File: config.mk
export PLATFORM = ihp-sg13g2
export DESIGN_NAME = tx_prbs_gen_flat
export DESIGN_NICKNAME = d
export VERILOG_FILES = /design/src/rtl/tx_prbs_gen_if.sv /design/src/rtl/tx_prbs_gen.sv /design/src/flat_wrapper.sv
export SDC_FILE = /design/constraint.sdc
export NUM_CORES = 1
export LEC_CHECK = 0
export BUFFER_PORTS_ARGS = -buffer_cell sg13g2_buf_2
export CAP_MARGIN = 20
export CORE_ASPECT_RATIO = 0.7
export CORE_MARGIN = 20
export CORE_UTILIZATION = 55
export DETAILED_ROUTE_END_ITERATION = 10
export GPL_TIMING_DRIVEN = 0
export PLACE_DENSITY = 0.78
export SLEW_MARGIN = 20
export SYNTH_ARGS = -nofsm -noshare
export SYNTH_HDL_FRONTEND = slang
export SYNTH_SLANG_ARGS = --single-unit
File: constraint.sdc
create_clock -name clk -period 1.9 [get_ports clk]
set_clock_uncertainty 0.05 [all_clocks]
set_input_delay 0.38 -clock clk [delete_from_list [all_inputs] [get_ports clk]]
set_output_delay 0.38 -clock clk [all_outputs]
set_load 0.005 [all_outputs]
File: src/rtl/tx_prbs_gen_if.sv
// Pattern-generator control/status bundle: run/mode/error-inject in, serial stream and status out.
interface tx_prbs_gen_if;
  logic       en;
  logic [1:0] mode;
  logic       inj_err;
  logic       out;
  logic       sync;
  logic       active;
  logic [7:0] err_cnt;

  modport master (
    output en, mode, inj_err,
    input  out, sync, active, err_cnt
  );

  modport slave (
    input  en, mode, inj_err,
    output out, sync, active, err_cnt
  );
endinterface

File: src/rtl/tx_prbs_gen.sv
// PRBS7/15/31 or 1010 clock-pattern TX source with period sync and single-bit error injection.
// First bit on out two edges after en (or a mode change) is sampled; no backpressure, free-running in RUN.
module tx_prbs_gen #(
  parameter logic [30:0] SEED         = 31'h7FFF_FFFF,
  parameter logic [1:0]  DEFAULT_MODE = 2'd0
) (
  input  logic         clk,
  input  logic         rst,
  tx_prbs_gen_if.slave bus
);

  typedef enum logic [1:0] {
    IDLE = 2'd0,
    LOAD = 2'd1,
    RUN  = 2'd2
  } state_t;

  state_t      state, state_nxt;
  logic [1:0]  mode_q;
  logic [30:0] s, s_nxt;
  logic [30:0] cnt, last_cnt;
  logic [30:0] load_mask, seed_m;
  logic        nb, pat_bit;
  logic        out_q, sync_q, active_q;
  logic [7:0]  err_cnt_q;

  function automatic logic [30:0] mode_mask(input logic [1:0] m);
    case (m)
      2'd1:    return 31'h0000_7FFF;
      2'd2:    return 31'h7FFF_FFFF;
      default: return 31'h0000_007F;
    endcase
  endfunction

  always_comb begin
    nb       = 1'b0;
    last_cnt = 31'd1;
    case (mode_q)
      2'd0: begin
        nb       = s[6] ^ s[5];
        last_cnt = 31'd126;
      end
      2'd1: begin
        nb       = s[14] ^ s[13];
        last_cnt = 31'd32766;
      end
      2'd2: begin
        nb       = s[30] ^ s[27];
        last_cnt = 31'h7FFF_FFFE;
      end
      default: begin
        nb       = 1'b0;
        last_cnt = 31'd1;
      end
    endcase
    // Bits above the active polynomial length stay zero.
    s_nxt     = {s[29:0], nb} & mode_mask(mode_q);
    pat_bit   = (mode_q == 2'd3) ? cnt[0] : nb;
    load_mask = mode_mask(bus.mode);
    seed_m    = SEED & load_mask;
  end

  always_ff @(posedge clk or posedge rst) begin
    if (rst) state <= IDLE;
    else     state <= state_nxt;
  end

  always_comb begin
    state_nxt = state;
    case (state)
      IDLE:    if (bus.en) state_nxt = LOAD;
      LOAD:    state_nxt = RUN;
      RUN: begin
        if (!bus.en)                   state_nxt = IDLE;
        else if (bus.mode != mode_q)   state_nxt = LOAD;
      end
      default: state_nxt = IDLE;
    endcase
  end

  always_ff @(posedge clk or posedge rst) begin
    if (rst) begin
      mode_q    <= DEFAULT_MODE;
      s         <= '0;
      cnt       <= '0;
      out_q     <= 1'b0;
      sync_q    <= 1'b0;
      active_q  <= 1'b0;
      err_cnt_q <= 8'd0;
    end else begin
      case (state)
        IDLE: begin
          out_q    <= 1'b0;
          sync_q   <= 1'b0;
          active_q <= 1'b0;
        end
        LOAD: begin
          s        <= (seed_m == 31'd0) ? load_mask : seed_m;
          cnt      <= '0;
          mode_q   <= bus.mode;
          out_q    <= 1'b0;
          sync_q   <= 1'b0;
          active_q <= 1'b1;
        end
        RUN: begin
          if (bus.inj_err && (err_cnt_q != 8'hFF))
            err_cnt_q <= err_cnt_q + 8'd1;
          if (state_nxt == RUN) begin
            s      <= s_nxt;
            cnt    <= (cnt == last_cnt) ? 31'd0 : cnt + 31'd1;
            out_q  <= pat_bit ^ bus.inj_err;
            sync_q <= (cnt == 31'd0);
          end else begin
            // Leaving RUN: the launched bit is suppressed, so a coincident inject is not visible.
            out_q    <= 1'b0;
            sync_q   <= 1'b0;
            active_q <= (state_nxt == LOAD);
          end
        end
        default: begin
          out_q  <= 1'b0;
          sync_q <= 1'b0;
        end
      endcase
    end
  end

  assign bus.out     = out_q;
  assign bus.sync    = sync_q;
  assign bus.active  = active_q;
  assign bus.err_cnt = err_cnt_q;

endmodule

File: src/flat_wrapper.sv
// flat-port wrapper written by rule: the top's interface ports become plain ports
module tx_prbs_gen_flat 
#(
  parameter logic [30:0] SEED         = 31'h7FFF_FFFF,
  parameter logic [1:0]  DEFAULT_MODE = 2'd0
)
  (clk, rst, bus_en, bus_mode, bus_inj_err, bus_out, bus_sync, bus_active, bus_err_cnt);
  tx_prbs_gen_if bus_i ();
  input  logic clk;
  input  logic rst;
  input wire logic [$bits(bus_i.en)-1:0] bus_en;
  input wire logic [$bits(bus_i.mode)-1:0] bus_mode;
  input wire logic [$bits(bus_i.inj_err)-1:0] bus_inj_err;
  output wire logic [$bits(bus_i.out)-1:0] bus_out;
  output wire logic [$bits(bus_i.sync)-1:0] bus_sync;
  output wire logic [$bits(bus_i.active)-1:0] bus_active;
  output wire logic [$bits(bus_i.err_cnt)-1:0] bus_err_cnt;
  assign bus_i.en = bus_en;
  assign bus_i.mode = bus_mode;
  assign bus_i.inj_err = bus_inj_err;
  assign bus_out = bus_i.out;
  assign bus_sync = bus_i.sync;
  assign bus_active = bus_i.active;
  assign bus_err_cnt = bus_i.err_cnt;
  tx_prbs_gen #(.SEED(SEED), .DEFAULT_MODE(DEFAULT_MODE)) u_core (.clk(clk), .rst(rst), .bus(bus_i));
endmodule
File: ihp-sg13g2_excerpts/config.mk
# Excerpt of ihp-sg13g2/config.mk
# A value set with ?= is a default, which the design's own settings replace.
export DONT_USE_CELLS += \
sg13g2_lgcp_1 \
sg13g2_sighold \
sg13g2_slgcp_1 \
sg13g2_dfrbp_2
export CORE_MARGIN ?= 17.5
export PLACE_DENSITY ?= 0.65
export MIN_ROUTING_LAYER    ?= Metal2
export MAX_ROUTING_LAYER    ?= Metal5
File: ihp-sg13g2_excerpts/tech.lef
# Excerpt of ihp-sg13g2/lef/sg13g2_tech.lef
LAYER Metal2
  TYPE ROUTING ;
  DIRECTION VERTICAL ;
  PITCH 0.48 ;
  WIDTH 0.20 ;
END Metal2
LAYER Metal3
  TYPE ROUTING ;
  DIRECTION HORIZONTAL ;
  PITCH 0.42 ;
  WIDTH 0.20 ;
END Metal3
LAYER Metal4
  TYPE ROUTING ;
  DIRECTION VERTICAL ;
  PITCH 0.48 ;
  WIDTH 0.20 ;
END Metal4
LAYER Metal5
  TYPE ROUTING ;
  DIRECTION HORIZONTAL ;
  PITCH 0.42 ;
  WIDTH 0.20 ;
END Metal5
# Excerpt of ihp-sg13g2/lef/sg13g2_stdcell.lef
SITE CoreSite
  CLASS CORE ;
  SIZE 0.48 BY 3.78 ;
END CoreSite
File: ihp-sg13g2_excerpts/setRC.tcl
# Excerpt of ihp-sg13g2/setRC.tcl
# kohm/um and pF/um, for estimates until the routed wires are extracted.
set_layer_rc -layer Metal2 -resistance 2.53519E-03 -capacitance 1.69121E-04
set_layer_rc -layer Metal3 -resistance 1.54329E-03 -capacitance 1.82832E-04
set_layer_rc -layer Metal4 -resistance 6.31424E-04 -capacitance 1.66454E-04
set_layer_rc -layer Metal5 -resistance 6.84051E-04 -capacitance 8.57431E-05
set_wire_rc -signal -resistance 2.07259E-03 -capacitance 1.73072E-04
set_wire_rc -clock -resistance 2.48603E-03 -capacitance 1.44812E-04
File: ihp-sg13g2_excerpts/cells.lib
/* Excerpt of the cell library that the flow read, with its values unchanged. Cells: for some kinds
   of gate, the type with the most instances after synthesis of run 1. Some cells of the worst setup
   path after layout of run 1 are included. Delay tables are given for some arcs of that path, cut
   to the rows and columns near its slews and loads. Where several tables fit an arc's edges, the
   slowest sets its delay; tables that set no delay on this path are left out. Everything else is
   left out. */
/* ihp-sg13g2/lib/sg13g2_stdcell_typ_1p20V_25C.lib */
library (sg13g2_stdcell_typ_1p20V_25C) {
  delay_model : table_lookup;
  capacitive_load_unit (1,pf);
  leakage_power_unit : "1pW";
  time_unit : "1ns";
  voltage_unit : "1V";
  input_threshold_pct_fall : 50;
  input_threshold_pct_rise : 50;
  nom_temperature : 25;
  nom_voltage : 1.2;
  output_threshold_pct_fall : 50;
  output_threshold_pct_rise : 50;
  slew_lower_threshold_pct_fall : 20;
  slew_lower_threshold_pct_rise : 20;
  slew_upper_threshold_pct_fall : 80;
  slew_upper_threshold_pct_rise : 80;
  operating_conditions (sg13g2_stdcell_typ_1p20V_25C) {
    process : 1;
    temperature : 25;
    voltage : 1.2;
  }
  lu_table_template (TIMING_DELAY_7x7ds1) {
    variable_1 : input_net_transition;
    variable_2 : total_output_net_capacitance;
  }
  cell (sg13g2_a21oi_1) {
    area : 9.072;
    cell_leakage_power : 114.477;
    pin (Y) {
      direction : "output";
      function : "!((A1*A2)+B1)";
    }
    pin (A1) {
      direction : "input";
      capacitance : 0.00301392;
    }
    pin (A2) {
      direction : "input";
      capacitance : 0.00304949;
    }
    pin (B1) {
      direction : "input";
      capacitance : 0.00287829;
    }
  }
  cell (sg13g2_a22oi_1) {
    area : 10.8486;
    pin (Y) {
      direction : "output";
      function : "!((A1*A2)+(B1*B2))";
      timing () {
        related_pin : "A1";
        timing_sense : negative_unate;
        timing_type : combinational;
        when : "(A2 * B1)";
        cell_fall (TIMING_DELAY_7x7ds1) {
          index_1 ("0.0966, 0.174, 0.3294");
          index_2 ("0.001, 0.0234, 0.039");
          values ( \
            "0.0760862, 0.181709, 0.246306", \
            "0.0964667, 0.219119, 0.286968", \
            "0.125164, 0.278817, 0.357611" \
          );
        }
      }
    }
    pin (A1) {
      direction : "input";
      capacitance : 0.00310361;
    }
    pin (A2) {
      direction : "input";
      capacitance : 0.00309569;
    }
    pin (B1) {
      direction : "input";
      capacitance : 0.00303787;
    }
    pin (B2) {
      direction : "input";
      capacitance : 0.00301539;
    }
  }
  cell (sg13g2_buf_2) {
    area : 9.072;
    pin (X) {
      direction : "output";
      function : "A";
      timing () {
        related_pin : "A";
        timing_sense : positive_unate;
        timing_type : combinational;
        cell_fall (TIMING_DELAY_7x7ds1) {
          index_1 ("0.0186, 0.0966");
          index_2 ("0.001, 0.0468, 0.078, 0.1296");
          values ( \
            "0.0610477, 0.122568, 0.157706, 0.215185", \
            "0.0973287, 0.160149, 0.195372, 0.252816" \
          );
        }
      }
    }
    pin (A) {
      direction : "input";
      capacitance : 0.00261926;
    }
  }
  cell (sg13g2_dfrbpq_1) {
    area : 48.9888;
    cell_leakage_power : 510.516;
    pin (Q) {
      direction : "output";
      function : "IQ";
      timing () {
        related_pin : "CLK";
        timing_sense : non_unate;
        timing_type : rising_edge;
        cell_fall (TIMING_DELAY_7x7ds1) {
          index_1 ("0.0186, 0.0966");
          index_2 ("0.001, 0.0234, 0.039");
          values ( \
            "0.154285, 0.209118, 0.243731", \
            "0.191894, 0.246853, 0.281603" \
          );
        }
      }
    }
    pin (CLK) {
      direction : "input";
      capacitance : 0.00276968;
    }
    pin (D) {
      direction : "input";
      capacitance : 0.00141962;
    }
    pin (RESET_B) {
      direction : "input";
      capacitance : 0.00508666;
    }
    ff (IQ,IQN) {
      clear : "RESET_B'";
      clocked_on : "CLK";
      next_state : "D";
    }
  }
  cell (sg13g2_nand2_1) {
    area : 7.2576;
    cell_leakage_power : 81.2456;
    pin (Y) {
      direction : "output";
      function : "!(A*B)";
    }
    pin (A) {
      direction : "input";
      capacitance : 0.00288593;
    }
    pin (B) {
      direction : "input";
      capacitance : 0.00297812;
    }
  }
  cell (sg13g2_nor4_2) {
    area : 21.7728;
    pin (Y) {
      direction : "output";
      function : "!(A+B+C+D)";
      timing () {
        related_pin : "D";
        timing_sense : negative_unate;
        timing_type : combinational;
        cell_rise (TIMING_DELAY_7x7ds1) {
          index_1 ("0.0186, 0.0966");
          index_2 ("0.001, 0.0468, 0.078");
          values ( \
            "0.0622659, 0.339914, 0.524625", \
            "0.0865372, 0.365531, 0.550956" \
          );
        }
      }
    }
    pin (A) {
      direction : "input";
      capacitance : 0.00575888;
    }
    pin (B) {
      direction : "input";
      capacitance : 0.00571716;
    }
    pin (C) {
      direction : "input";
      capacitance : 0.00567206;
    }
    pin (D) {
      direction : "input";
      capacitance : 0.00553397;
    }
  }
  cell (sg13g2_o21ai_1) {
    area : 9.072;
    cell_leakage_power : 126.64;
    pin (Y) {
      direction : "output";
      function : "!((A1+A2)*B1)";
    }
    pin (A1) {
      direction : "input";
      capacitance : 0.00337155;
    }
    pin (A2) {
      direction : "input";
      capacitance : 0.0033406;
    }
    pin (B1) {
      direction : "input";
      capacitance : 0.00320963;
    }
  }
  cell (sg13g2_or4_1) {
    area : 14.5152;
    pin (X) {
      direction : "output";
      function : "(A+B+C+D)";
      timing () {
        related_pin : "A";
        timing_sense : positive_unate;
        timing_type : combinational;
        cell_fall (TIMING_DELAY_7x7ds1) {
          index_1 ("0.0186, 0.0966");
          index_2 ("0.001, 0.0234");
          values ( \
            "0.186325, 0.273292", \
            "0.21251, 0.299456" \
          );
        }
      }
    }
    pin (A) {
      direction : "input";
      capacitance : 0.00258785;
    }
    pin (B) {
      direction : "input";
      capacitance : 0.00249715;
    }
    pin (C) {
      direction : "input";
      capacitance : 0.00246439;
    }
    pin (D) {
      direction : "input";
      capacitance : 0.00238229;
    }
  }
}
== After elaboration in Yosys (flattened, before gate mapping) ==
Index checks and enable logic that the tools add are counted.

* $add $sub $neg: 2
* Multiply operators: 0
* Div/mod/pow operators: 0
* Order comparisons: 0
* Equal/unequal tests: 14
* Shift operators: 0
* Multiplexer cells: 20
* Bitwise gates (word level): 5
* Reductions and logical operators: 9

{| class="wikitable"
|+ Operator list
! cell !! count
|-
| 31-bit case mux with 2 select lines || 4
|-
| 31-bit 2-to-1 mux || 3
|-
| 31-bit case mux with 3 select lines || 1
|-
| 31-bit by 1-bit adder with 31-bit output, second input constant || 1
|-
| 31-bit bitwise AND || 1
|-
| 31-bit == test || 1
|-
| 31-bit logical NOT || 1
|-
| 2-bit == test, second input constant || 5
|-
| 8-bit by 1-bit adder with 8-bit output, second input constant || 1
|-
| 2-bit by 1-bit == test with 1-bit output, second input constant || 4
|-
| 8-bit != test, second input constant || 1
|-
| 1-bit 2-to-1 mux || 6
|-
| 2-bit 2-to-1 mux || 3
|-
| 1-bit case mux with 3 select lines || 2
|-
| 2-bit case mux with 3 select lines || 1
|-
| 2-bit AND reduction || 3
|-
| 2-bit logical NOT || 2
|-
| 1-bit XOR || 4
|-
| 3-bit nonzero test || 1
|-
| 2-bit by 1-bit != test with 1-bit output, second input constant || 1
|-
| 2-bit != test || 1
|-
| 2-bit != test, second input constant || 1
|-
| 2-bit nonzero test || 1
|-
| 1-bit logical AND || 1
|}

* Flip-flop bits (word level): 77
* Latch bits: 0
* RAM bits: 0
* Memory bits (read-only): 0
* Input bits: 6
* Logic and storage cells: 58
* Memories: 0

== Logic depth before layout (Yosys ltp) ==
Gate-level depths: netlist of run 1.

* Depth in word-level cells: 7
* Gate-level depth with buffers: 10
* Depth with buffers taken out: 7

== Worst setup path after synthesis of run 1 ==
No wires, ideal clock.

* Path kind: in2reg
* Start: input port bus_mode[0]
* End: register u_core.cnt[4]
* Setup time: 121 ps
* Arrival time: 1286 ps
* Setup slack: 443 ps
* Stages: 8
* Cell sequence: xor2_1 > nor4_1 > buf_4 > nor2_1 > buf_4 > buf_8 > or4_1 > nand3_1

* Word-level cells in the longest chain between the ends: 7

{| class="wikitable"
|+ Ends and longest elaborated chain
! item !! line !! source
|-
| start: declaration || flat_wrapper.sv:12 || <nowiki>input wire logic [$bits(bus_i.mode)-1:0] bus_mode;</nowiki>
|-
| 2-bit != test || tx_prbs_gen.sv:75 || <nowiki>else if (bus.mode != mode_q) state_nxt = LOAD;</nowiki>
|-
| 2-bit 2-to-1 mux || tx_prbs_gen.sv:75 ||
|-
| 2-bit 2-to-1 mux || tx_prbs_gen.sv:74 || <nowiki>if (!bus.en) state_nxt = IDLE;</nowiki>
|-
| 2-bit case mux with 3 select lines || tx_prbs_gen.sv:70 || <nowiki>case (state)</nowiki>
|-
| 2-bit == test || tx_prbs_gen.sv:108 || <nowiki>if (state_nxt == RUN) begin</nowiki>
|-
| 2-bit by 1-bit != test with 1-bit output (no source line) || - ||
|-
| 2-bit AND reduction (no source line) || - ||
|-
| end signal: assignment || tx_prbs_gen.sv:110 || <nowiki>cnt <= (cnt == last_cnt) ? 31'd0 : cnt + 31'd1;</nowiki>
|-
| end: declaration || tx_prbs_gen.sv:21 || <nowiki>logic [30:0] cnt, last_cnt;</nowiki>
|}

Every way passes these cells.
A chain may end at the register's enable or synchronous reset.

== Final worst setup path of run 1 ==
* Start: register u_core.cnt[7]
* End: register u_core.cnt[20]

* Word-level cells in the longest chain between the ends: 4
* Elaborated cells between the ends (all ways): 5

{| class="wikitable"
|+ Ends and longest elaborated chain
! item !! line !! source
|-
| 31-bit by 1-bit adder with 31-bit output / 31-bit == test (equally long branches) || tx_prbs_gen.sv:110 ||
|-
| 31-bit 2-to-1 mux * || tx_prbs_gen.sv:110 ||
|-
| 31-bit 2-to-1 mux * || tx_prbs_gen.sv:108 ||
|-
| 31-bit case mux with 2 select lines * || tx_prbs_gen.sv:91 || <nowiki>case (state)</nowiki>
|}

Every way passes the cells marked *; elsewhere a longest branch is shown, timed or not. The select of a mux whose other input is x is not followed.

== Cells and area after synthesis of run 1, for the excerpt's cell types ==
{| class="wikitable"
|+ Instances and area
! cell type !! count !! area (sq um)
|-
| dfrbpq_1 || 77 || 3772.1
|-
| nand2_1 || 63 || 457.2
|-
| o21ai_1 || 51 || 462.7
|-
| a21oi_1 || 49 || 444.5
|-
| buf_2 || 19 || 172.4
|-
| or4_1 || 7 || 101.6
|-
| a22oi_1 || 3 || 32.5
|-
| nor4_2 || 1 || 21.8
|-
| types not in the excerpt (26) || 201 || 2166.4
|-
| total || 471 || 7631.3
|}

== Cell delays on the worst setup path of the routed design of run 1 ==
With extracted wires. A load is pins plus wire; the timer also models wire resistance, so a delay can differ from the table's value at that load.

* Path kind: reg2reg
* Launch clock arrival: 0.2874 ns

{| class="wikitable"
|+ Arc by arc
! cell type !! pins !! edge in and out !! input wire delay (ns) !! input slew (ns) !! fanout !! output load (pF) !! arc delay (ns) !! arrival at the output (ns)
|-
| dfrbpq_1 || CLK->Q || rise->fall || 0.0000 || 0.0269 || 1 || 0.0087 || 0.1772 || 0.4646
|-
| buf_8 || A->X || fall->fall || 0.0000 || 0.0355 || 3 || 0.0137 || 0.0756 || 0.5402
|-
| buf_2 || A->X || fall->fall || 0.0002 || 0.0212 || 8 || 0.0448 || 0.1204 || 0.6608
|-
| or4_1 || A->X || fall->fall || 0.0012 || 0.0811 || 2 || 0.0146 || 0.2598 || 0.9218
|-
| nor4_2 || D->Y || fall->rise || 0.0002 || 0.0793 || 2 || 0.0097 || 0.1340 || 1.0560
|-
| a22oi_1 || A1->Y || rise->fall || 0.0001 || 0.1431 || 2 || 0.0112 || 0.1411 || 1.1972
|-
| or3_1 || C->X || fall->fall || 0.0001 || 0.1040 || 1 || 0.0033 || 0.1514 || 1.3487
|-
| buf_2 || A->X || fall->fall || 0.0000 || 0.0354 || 2 || 0.0134 || 0.0856 || 1.4343
|-
| buf_2 || A->X || fall->fall || 0.0002 || 0.0331 || 8 || 0.0492 || 0.1318 || 1.5663
|-
| buf_4 || A->X || fall->fall || 0.0007 || 0.0842 || 3 || 0.0165 || 0.1048 || 1.6717
|-
| buf_2 || A->X || fall->fall || 0.0002 || 0.0290 || 8 || 0.0484 || 0.1285 || 1.8004
|-
| a221oi_1 || B1->Y || fall->rise || 0.0004 || 0.0828 || 1 || 0.0036 || 0.1407 || 1.9414
|-
| nor2_1 || B->Y || rise->fall || 0.0000 || 0.1146 || 1 || 0.0018 || 0.0487 || 1.9901
|}

* Arrival time: 1.9901 ns
* Required time: 2.0158 ns
* Setup slack: 0.0257 ns

==> results_dict.tcl, run 1 <==
set metrics [dict create \
    clock_latency_ps 300 \
    global_route_wire_length_before_repair_mm 23.7 \
    period_utilization_post_route_pct 98.6 \
    worstPathCellList "buf_8 -> buf_2 -> or4_1 -> nor4_2 -> a22oi_1 -> or3_1 -> buf_2 -> buf_2 -> buf_4 -> buf_2 -> a221oi_1 -> nor2_1" \
    most_frequent_standard_cell_in_the_layout_excluding_fill_and_tap_cells "sg13g2_dfrbpq_1" \
    worstMarginPinSlew_ps 425 \
    cts.root.buffer_cell "sg13g2_buf_8" \
    fanout_violations 1 \
    place_worst_setup_slack_ps -576 \
    grt_remaining_overflow 0 \
    power.density_nw_per_um2 690 \
    yosysTopAreaCellShare_pct 49.4 \
    start_util_pct 57.6 \
    arrival_ps 1990 \
    critPathLaunch "u_core.cnt[7]$_DFFE_PP0P_" \
    synth.area.top_cells "sg13g2_dfrbpq_1 49%, sg13g2_o21ai_1 6.1%, sg13g2_nand2_1 6.0%, sg13g2_a21oi_1 5.8%, sg13g2_nand3_1 3.2%" \
    cts_hold_buf 0 \
    reg2reg_setup_slack_ps 30 \
    power_leakage_nw 335 \
    drc 0 \
    post-synth-top-area-cell "sg13g2_dfrbpq_1" \
    taps 0 \
    design.die.area_um2 25000 \
    critical_path.most_common_cell "sg13g2_buf_2" \
    number_of_failing_hold_endpoints_at_the_final_stage 0 \
    areaGrowthSynthToFinish_pct 16.6 \
    nNetsFinal 550 \
    crit_path_start_kind "flip-flop" \
    totalNegativeSetupSlack_ps 0 \
    final-setup-viol-count 0 \
    finalWorstSetupSlack_ps 25.7 \
    cts_num_sinks 77 \
    netlist_area_um2 7630 \
    max_cap_viol_count 0 \
    cp_top_family "buffers and inverters" \
    dieWidth_um 181 \
    vias_in_the_first_global_route 3709 \
    timing.critical_path.slowest_stage_cell "sg13g2_or4_1" \
    gpl.final_weighted_congestion 0.498 \
    row_count 25 \
    synth.net_count 477 \
    num_vias 3698 \
    seq_power_share_pct 49.5 \
    grt_util_all_layers_pct 8.18 \
    antenna_found_initial 0 \
    violations "fanout limit" \
    holdCritPathClass "flip-flop to flip-flop" \
    drt_wl_total_mm 14.9 \
    first_pass_iters 4 \
    post-route-min-period_ps 1870 \
    cts_buffer_depth 2 \
    power_frac_clock_pct 29.3 \
    die_h_um 139 \
    diodes 0 \
    top_level_ports 17 \
    placedCellCount 521 \
    wl_per_cell_um 27.3 \
    io_buffer_count 16 \
    critical_path.reg2reg.startpoint "u_core.cnt[7]$_DFFE_PP0P_" \
    timing.critical_path.depth 12 \
    status "finished, violations left" \
    coreArea_um2 13200 \
    crit_path_max_incr_delay_ps 260 \
    timing_max_transition_violations_final 0 \
    cts_tree "built" \
    finish.utilization_pct 67.2 \
    power.ir.vdd_worst_mv 14.9 \
    yosysWarningCount 1 \
    synth.lib_cells_used.distinct 34 \
    p_sw_share_pct 24.2 \
    place.detailed.hpwl_mm 11.1 \
    grt_max_degree 17 \
    clk_pin_slew_worst_paths_ps 30 \
    postSynthRegisterBits 77 \
    worst-setup-path-type "flip-flop to flip-flop" \
    synthesis.area_per_instance_um2 16.2 \
    non_filler_instances 545 \
    slew_headroom_pct 83.0 \
    comb_power_share_pct 21.2 \
    layout-drive-gt1-share_pct 16.5 \
    antenna_left 0 \
    final_area_um2 8900 \
    crit_end "u_core.cnt[20]$_DFFE_PP0P_" \
    syn-instance-count 471 \
    critical_path.max_fanout 8 \
    synthFlopType "sg13g2_dfrbpq_1" \
    most-common-layout-cells "77 x sg13g2_dfrbpq_1, 63 x sg13g2_nand2_1, 51 x sg13g2_o21ai_1" \
    htree_levels 4 \
    postPlaceCellArea_um2 8030 \
    layout_fillers 624 \
    total_switching_power_mw 1.49 \
    routed_via_density 6.79 \
    critPathCaptureType "flip-flop" \
    crit_required_ps 2020 \
    max_freq_ghz 0.534 \
    synth_seq_area_share_pct 49.4 \
    crit-reg2reg-capture "u_core.cnt[20]$_DFFE_PP0P_" \
    drt-initial-drc-count 241 \
    timing.reg2reg.worst_path_depth 12 \
    total_clock_buffers_created_by_cts 17 \
    power_report.internal_total_mw 4.66 \
    cp_num_buf_inv 6 \
]
flip-flops by register name, summed over array words and instances (netlist names):
register	flops
u_core.cnt	31
u_core.s	31
u_core.bus.err_cnt	8
u_core.mode_q	2
u_core.state	2
u_core.bus.active	1
u_core.bus.out	1
u_core.bus.sync	1
worst register-to-register path, stage by stage, from the launching register on:
cell and delay [ps]:
sg13g2_dfrbpq_1 180, sg13g2_buf_8 80, sg13g2_buf_2 120, sg13g2_or4_1 260, sg13g2_nor4_2 130, sg13g2_a22oi_1 140, sg13g2_or3_1 150, sg13g2_buf_2 90
sg13g2_buf_2 130, sg13g2_buf_4 110, sg13g2_buf_2 130, sg13g2_a221oi_1 140, sg13g2_nor2_1 50
Yosys cell counts (2+ instances only):
cell,count
sg13g2_a21oi_1,49
sg13g2_a221oi_1,2
sg13g2_a22oi_1,3
sg13g2_and2_1,10
sg13g2_and3_1,3
sg13g2_and4_1,9
sg13g2_and4_2,2
sg13g2_buf_1,7
sg13g2_buf_2,19
sg13g2_buf_4,4
sg13g2_buf_8,7
sg13g2_dfrbpq_1,77
sg13g2_inv_1,21
sg13g2_mux2_1,7
sg13g2_nand2_1,63
sg13g2_nand2b_1,8
sg13g2_nand3_1,27
sg13g2_nand4_1,18
sg13g2_nor2_1,20
sg13g2_nor2_2,2
sg13g2_nor3_1,15
sg13g2_nor3_2,4
sg13g2_nor4_1,9
sg13g2_o21ai_1,51
sg13g2_or3_1,5
sg13g2_or4_1,7
sg13g2_xnor2_1,8
sg13g2_xor2_1,8
stage by stage:
stage / total power [mW] / hold slack (ps)
global placement: 4.16 / 223
finish: 6.14 / 236
CTS: 6.10 / 218
global route: 6.37 / 210
floorplan: 3.87 / 213
detailed placement: 4.27 / 228
cells by family after synthesis:
family / synth area share, %
buf+inv: 7.44
xor+xnor: 3.04
flops: 49.4
mux: 1.66
simple gates: 25.6
compound gates: 12.9
routing by layer:
metal,wire (um),GRT usage (%),share of wire (%),up-vias
Metal1,-,-,-,1858
Metal2,6860,18.0,46,1738
Metal3,7540,15.0,51,102
Metal4,512,0,3.4,0
Metal5,0,0,0,-
cell type report:
cell class,instances,area (um2),share of cell area (%)
clock inverter,3,16.3,0.183
multi-input combinational,335,3310,37.1
inverter,22,125,1.41
timing repair buffer,55,477,5.36
buffer,36,455,5.12
clock buffer,17,749,8.42
sequential,77,3770,42.4
power groups by stage:
stage / Sequential (mW) / Combinational [mW] / Clock (mW)
after CTS: 3.03 / 1.25 / 1.81
after floorplan: 3.00 / 0.872 / 0
final: 3.04 / 1.30 / 1.80
after global placement: 3.03 / 1.12 / 0
after detailed placement: 3.05 / 1.22 / 0
after global routing: 3.08 / 1.42 / 1.87
worst min-delay path by stage:
stage                                        start                   endpoint  cells after the start
after floorplan           u_core.s[10]$_DFFE_PP0P_   u_core.s[10]$_DFFE_PP0P_                      2
after global placement    u_core.s[18]$_DFFE_PP0P_   u_core.s[18]$_DFFE_PP0P_                      2
after detailed placement  u_core.s[28]$_DFFE_PP0P_   u_core.s[28]$_DFFE_PP0P_                      2
after CTS                                   bus_en  u_core.state[0]$_DFF_PP0_                      3
after global routing                        bus_en  u_core.state[0]$_DFF_PP0_                      3
final                     u_core.s[25]$_DFFE_PP0P_   u_core.s[25]$_DFFE_PP0P_                      2
repair_timing:
action,in CTS,in global routing
setup endpoints to repair,48,37
gates resized for setup,13,10
setup buffers,3,2
pin swaps,2,6
(Power assumes the default switching activity.)
==> inputs of run 2 (changes only) <==
Settings changed: BUFFER_PORTS_ARGS -buffer_cell sg13g2_buf_2 to -buffer_cell sg13g2_buf_1.
==> results_dict.tcl, run 2 (same netlist as run 1, synthesis figures left out) <==
set metrics [dict create \
    top_level_ports 17 \
    cts_hold_buf 0 \
    vias_in_the_first_global_route 3809 \
    post-route-min-period_ps 1820 \
    totalNegativeSetupSlack_ps 0 \
    total_routed_wire_length_on_the_metal2_layer_mm 6.81 \
    antenna_left 0 \
    hold-worst-slack_ps 233 \
    drt-initial-drc-count 271 \
    critPathCaptureType "flip-flop" \
    timing_max_transition_violations_final 0 \
    power.density_nw_per_um2 689 \
    num_vias 3726 \
    gpl.final_weighted_congestion 0.498 \
    cp_num_buf_inv 9 \
    diodes 0 \
    timing.reg2reg.worst_path_depth 13 \
    die_h_um 139 \
    coreArea_um2 13200 \
    row_count 25 \
    cts_buffer_depth 2 \
    drt_wl_total_mm 14.9 \
    critical_path.max_fanout 8 \
    most_frequent_standard_cell_in_the_layout_excluding_fill_and_tap_cells "sg13g2_dfrbpq_1" \
    clk_pin_slew_worst_paths_ps 30 \
    postPlaceCellArea_um2 8000 \
    cp_top_family "buffers and inverters" \
    hp-start "u_core.s[12]$_DFFE_PP0P_" \
    violations "fanout limit" \
    worstPathCellList "buf_2 -> xor2_1 -> nor4_2 -> buf_4 -> buf_4 -> nor2_2 -> buf_4 -> buf_4 -> buf_8 -> buf_2 -> buf_2 -> buf_2 -> o21ai_1" \
    layout-drive-gt1-share_pct 13.6 \
    crit_required_ps 2010 \
    final-setup-viol-count 0 \
    wl_per_cell_um 27.2 \
    global_route_wire_length_before_repair_mm 24.0 \
    timing.critical_path.depth 13 \
    crit_path_max_incr_delay_ps 160 \
    power_leakage_nw 330 \
    worst-setup-path-type "flip-flop to flip-flop" \
    htree_levels 4 \
    areaGrowthSynthToFinish_pct 16.2 \
    cts_tree "built" \
    timing.critical_path.slowest_stage_cell "sg13g2_dfrbpq_1" \
    worstMarginPinSlew_ps 418 \
    io_buffer_count 16 \
    number_of_failing_hold_endpoints_at_the_final_stage 0 \
    taps 0 \
    dieWidth_um 181 \
    final_area_um2 8870 \
    power.ir.vdd_worst_mv 15.9 \
    hold-path-cell-count 2 \
    clock_latency_ps 310 \
    crit_path_start_kind "flip-flop" \
    grt_util_all_layers_pct 8.26 \
    slew_headroom_pct 83.3 \
    cts.root.buffer_cell "sg13g2_buf_8" \
    placedCellCount 521 \
    antenna_found_initial 0 \
    critical_path.reg2reg.startpoint "u_core.mode_q[0]$_DFFE_PP0P_" \
    total_clock_buffers_created_by_cts 17 \
    critPathLaunch "u_core.mode_q[0]$_DFFE_PP0P_" \
    most-common-layout-cells "77 x sg13g2_dfrbpq_1, 63 x sg13g2_nand2_1, 51 x sg13g2_o21ai_1" \
    max_cap_viol_count 0 \
    grt_remaining_overflow 0 \
    grt_max_degree 17 \
    non_filler_instances 546 \
    first_pass_iters 4 \
    place.detailed.hpwl_mm 11.0 \
    status "finished, violations left" \
    nNetsFinal 551 \
    arrival_ps 1930 \
    design.die.area_um2 25000 \
    holdCritPathClass "flip-flop to flip-flop" \
    max_freq_ghz 0.549 \
    drc 0 \
    start_util_pct 57.6 \
    metal3_length_mm 7.43 \
    period_utilization_post_route_pct 95.8 \
    highest_routed_metal_layer "Metal5" \
    routed-wl-metal4_um 606 \
    routed_via_density 6.82 \
    fanout_violations 1 \
    cts_num_sinks 77 \
]
run 2: path summary, 6_finish.rpt:
path / to / slack [ps]
setup / recovery: u_core.s[10]$_DFFE_PP0P_ / 80
hold / removal: u_core.s[12]$_DFFE_PP0P_ / 230
setup reg to reg: u_core.s[10]$_DFFE_PP0P_ / 80
hold reg to reg: u_core.s[12]$_DFFE_PP0P_ / 230
max in group asynchronous: u_core.s[24]$_DFFE_PP0P_ / 720
min in group asynchronous: u_core.state[1]$_DFF_PP0_ / 380
run 2: per-stage QoR:
stage / worst slack [ps] / power, mW / utilization, %
global route: -8.34 / 6.37 / 67.0
floorplan: 443 / 3.87 / -
global placement: 173 / 4.15 / 58.5
CTS: -6.63 / 6.10 / 66.6
detailed placement: -630 / 4.27 / 60.4
finish: 79.7 / 6.11 / 67.0
run 2: routing by layer:
metal / up-vias / track usage (%)
Metal2: 1737 / 18.2
Metal1: 1857 / -
Metal3: 130 / 14.8
Metal4: 2 / 0.451
Metal5: - / 0
run 2: worst register-to-register path, stage delays in order (launching register included):
cell,delay (ps)
sg13g2_dfrbpq_1,160
sg13g2_buf_2,120
sg13g2_xor2_1,140
sg13g2_nor4_2,160
sg13g2_buf_4,130
sg13g2_buf_4,120
sg13g2_nor2_2,50
sg13g2_buf_4,110
sg13g2_buf_4,100
sg13g2_buf_8,90
sg13g2_buf_2,120
sg13g2_buf_2,100
sg13g2_buf_2,120
sg13g2_o21ai_1,120
run 2: layout make-up:
| cell class | count | area (um2) |
|---|---|---|
| clock buffers | 17 | 749 |
| multi-input cells | 335 | 3310 |
| fillers | 651 | 4380 |
| flip-flops and latches | 77 | 3770 |
| inverters | 22 | 125 |
| repair buffers | 56 | 461 |
| plain buffers | 36 | 439 |
| clock inverters | 3 | 16.3 |
run 2: repair_timing:
item,in CTS,in global routing
gates cloned,0,0
pin swaps,3,6
endpoints found under the setup margin,44,36
setup buffers,4,2
gates resized for setup,12,9
run 2: where the power goes:
| group | switching, mW | internal (mW) |
|---|---|---|
| logic | 0.748 | 0.526 |
| clock network | 0.537 | 1.26 |
| registers | 0.195 | 2.84 |
==> inputs of run 3 (changes only) <==
Settings changed: ABC_AREA set to 1, CORE_MARGIN 20 to 22, CTS_CLUSTER_SIZE set to 8.
==> results_dict.tcl, run 3 <==
set metrics [dict create \
    number_of_failing_hold_endpoints_at_the_final_stage 0 \
    timing_max_transition_violations_final 0 \
    layout-drive-gt1-share_pct 7.98 \
    drt-initial-drc-count 150 \
    areaGrowthSynthToFinish_pct 10.8 \
    crit_path_start_kind "flip-flop" \
    worstPathCellList "nand2_2 -> nor2_2 -> nand3_1 -> nor3_2 -> nand3_1 -> nor3_2 -> inv_2 -> nor2_2 -> nor2_2 -> nor2_2" \
    worstMarginPinSlew_ps 338 \
    placedCellCount 505 \
    seq_power_share_pct 59.0 \
    htree_levels 4 \
    die_h_um 138 \
    start_util_pct 57.2 \
    critical_path.max_fanout 6 \
    finish.utilization_pct 63.5 \
    dieWidth_um 179 \
    cts_buffer_depth 2 \
    total_switching_power_mw 1.10 \
    grt_max_degree 17 \
    critPathCaptureType "flip-flop" \
    power_frac_clock_pct 22.3 \
    routed_via_density 6.01 \
    total_clock_buffers_created_by_cts 17 \
    coreArea_um2 12200 \
    critical_path.most_common_cell "sg13g2_nor2_2" \
    period_utilization_post_route_pct 92.1 \
    max_cap_viol_count 0 \
    fanout_violations 1 \
    synthesis.area_per_instance_um2 15.1 \
    num_vias 3159 \
    netlist_top_cells_count "77 x sg13g2_dfrbpq_1, 77 x sg13g2_nand2_1, 65 x sg13g2_inv_1" \
    yosysTopAreaCellShare_pct 54.0 \
    power_report.internal_total_mw 3.63 \
    slew_headroom_pct 86.5 \
    grt_util_all_layers_pct 6.49 \
    netlist_area_um2 6980 \
    finalWorstSetupSlack_ps 150 \
    synth.net_count 468 \
    power.density_nw_per_um2 611 \
    holdCritPathClass "input port to flip-flop" \
    arrival_ps 1910 \
    nNetsFinal 531 \
    vias_in_the_first_global_route 3294 \
    synth.area.top_cells "sg13g2_dfrbpq_1 54%, sg13g2_nand2_1 8.0%, sg13g2_o21ai_1 5.5%, sg13g2_inv_1 5.1%, sg13g2_nor2_1 4.7%" \
    yosysWarningCount 1 \
    non_filler_instances 526 \
    report.power.total_mw 4.73 \
    clk_pin_slew_worst_paths_ps 30 \
    power_leakage_nw 320 \
    clock_latency_ps 340 \
    post-synth-top-area-cell "sg13g2_dfrbpq_1" \
    io_buffer_count 16 \
    cts.root.buffer_cell "sg13g2_buf_4" \
    synth.lib_cells_used.distinct 26 \
    synthFlopType "sg13g2_dfrbpq_1" \
    first_pass_iters 4 \
    drc 0 \
    post-route-min-period_ps 1750 \
    synth_seq_area_share_pct 54.0 \
    taps 0 \
    gpl.final_weighted_congestion 0.469 \
    most-common-layout-cells "77 x sg13g2_nand2_1, 77 x sg13g2_dfrbpq_1, 67 x sg13g2_inv_1" \
    max_freq_ghz 0.572 \
    syn-instance-count 462 \
    final_area_um2 7740 \
    comb_power_share_pct 18.6 \
    design.die.area_um2 24700 \
    totalNegativeSetupSlack_ps 0 \
    antenna_found_initial 0 \
    layout_fillers 605 \
    violations "fanout limit" \
    drt_wl_total_mm 11.4 \
    postSynthRegisterBits 77 \
    top_level_ports 17 \
    wl_per_cell_um 21.7 \
    antenna_left 0 \
    postPlaceCellArea_um2 7290 \
    cts_hold_buf 0 \
    p_sw_share_pct 23.2 \
    crit_path_max_incr_delay_ps 290 \
    place_worst_setup_slack_ps -272 \
    status "finished, violations left" \
    hold-worst-slack_ps 183 \
    timing.critical_path.slowest_stage_cell "sg13g2_nand3_1" \
    cts_num_sinks 77 \
    place.detailed.hpwl_mm 8.49 \
    crit_required_ps 2060 \
    final-setup-viol-count 0 \
    global_route_wire_length_before_repair_mm 18.7 \
    cts_tree "built" \
    diodes 0 \
    power.ir.vdd_worst_mv 7.88 \
    grt_remaining_overflow 0 \
    worst-setup-path-type "flip-flop to flip-flop" \
    row_count 24 \
]
[run 3: changes by cell type after synthesis, moves of 8 or more]
cell / delta
sg13g2_buf_2: -16
sg13g2_and2_1: -8
sg13g2_a21oi_1: -21
sg13g2_nand2_1: +14
sg13g2_nand4_1: -16
sg13g2_nor2_1: +25
sg13g2_and4_1: -9
sg13g2_o21ai_1: -9
sg13g2_inv_1: +44
[run 3: power by group through the flow]
stage | Sequential, mW | Clock (mW) | Combinational [mW]
6_report | 2.79 | 1.06 | 0.881
5_1_grt | 2.81 | 1.13 | 0.996
4_1_cts | 2.79 | 1.07 | 0.862
3_5_place_dp | 2.82 | 0 | 0.846
3_3_place_gp | 2.81 | 0 | 0.777
2_1_floorplan | 2.79 | 0 | 0.586
[run 3: final cells by class]
cell class | instances | area, um2 | share of cell area, %
sequential | 77 | 3770 | 48.8
multi-input combinational | 306 | 2760 | 35.6
clock buffer | 17 | 392 | 5.07
inverter | 66 | 363 | 4.69
timing repair buffer | 44 | 336 | 4.34
buffer | 13 | 102 | 1.31
clock inverter | 3 | 16.3 | 0.211
[run 3: worst max-delay path: cells and delay by family, from the launching register on]
kind | cells | cell delay (ps)
AND/OR/NAND/NOR | 9 | 1280
flip-flops | 1 | 230
buffers and inverters | 1 | 70
[run 3: repair_timing]
item / CTS / global route
gates resized for setup: 2 / 8
setup buffers: 1 / 0
pin swaps: 1 / 0
setup endpoints to repair: 12 / 28
[run 3: cells by family after synthesis]
kind of cell | share of synthesized area (%)
AO/OA/AOI/OAI | 11.8
XOR/XNOR | 3.54
buffers and inverters | 6.60
flip-flops | 54.0
AND/OR/NAND/NOR | 24.0
[run 3: routing by layer]
metal / track usage (%) / vias to the layer above / wire length [um] / share of wire [%]
Metal2: 14.1 / 1426 / 5570 / 49
Metal4: 0 / 2 / 152 / 1.3
Metal3: 12.0 / 48 / 5690 / 50
Metal1: - / 1683 / - / -
Metal5: 0 / - / 2 / 0.018
[run 3: worst paths after layout]
path | start | end | slack (ps) | cells after the start
worst max-delay path | u_core.cnt[1]$_DFFE_PP0P_ | u_core.cnt[29]$_DFFE_PP0P_ | 150 | 10
worst min-delay path | bus_en | u_core.state[0]$_DFF_PP0_ | 180 | 3
worst max register to register | u_core.cnt[1]$_DFFE_PP0P_ | u_core.cnt[29]$_DFFE_PP0P_ | 150 | 10
worst min register to register | u_core.state[0]$_DFF_PP0_ | u_core.state[0]$_DFF_PP0_ | 230 | 1
max in group asynchronous | rst | u_core.cnt[11]$_DFFE_PP0P_ | 970 | 5
min in group asynchronous | rst | u_core.s[6]$_DFFE_PP0P_ | 470 | 4
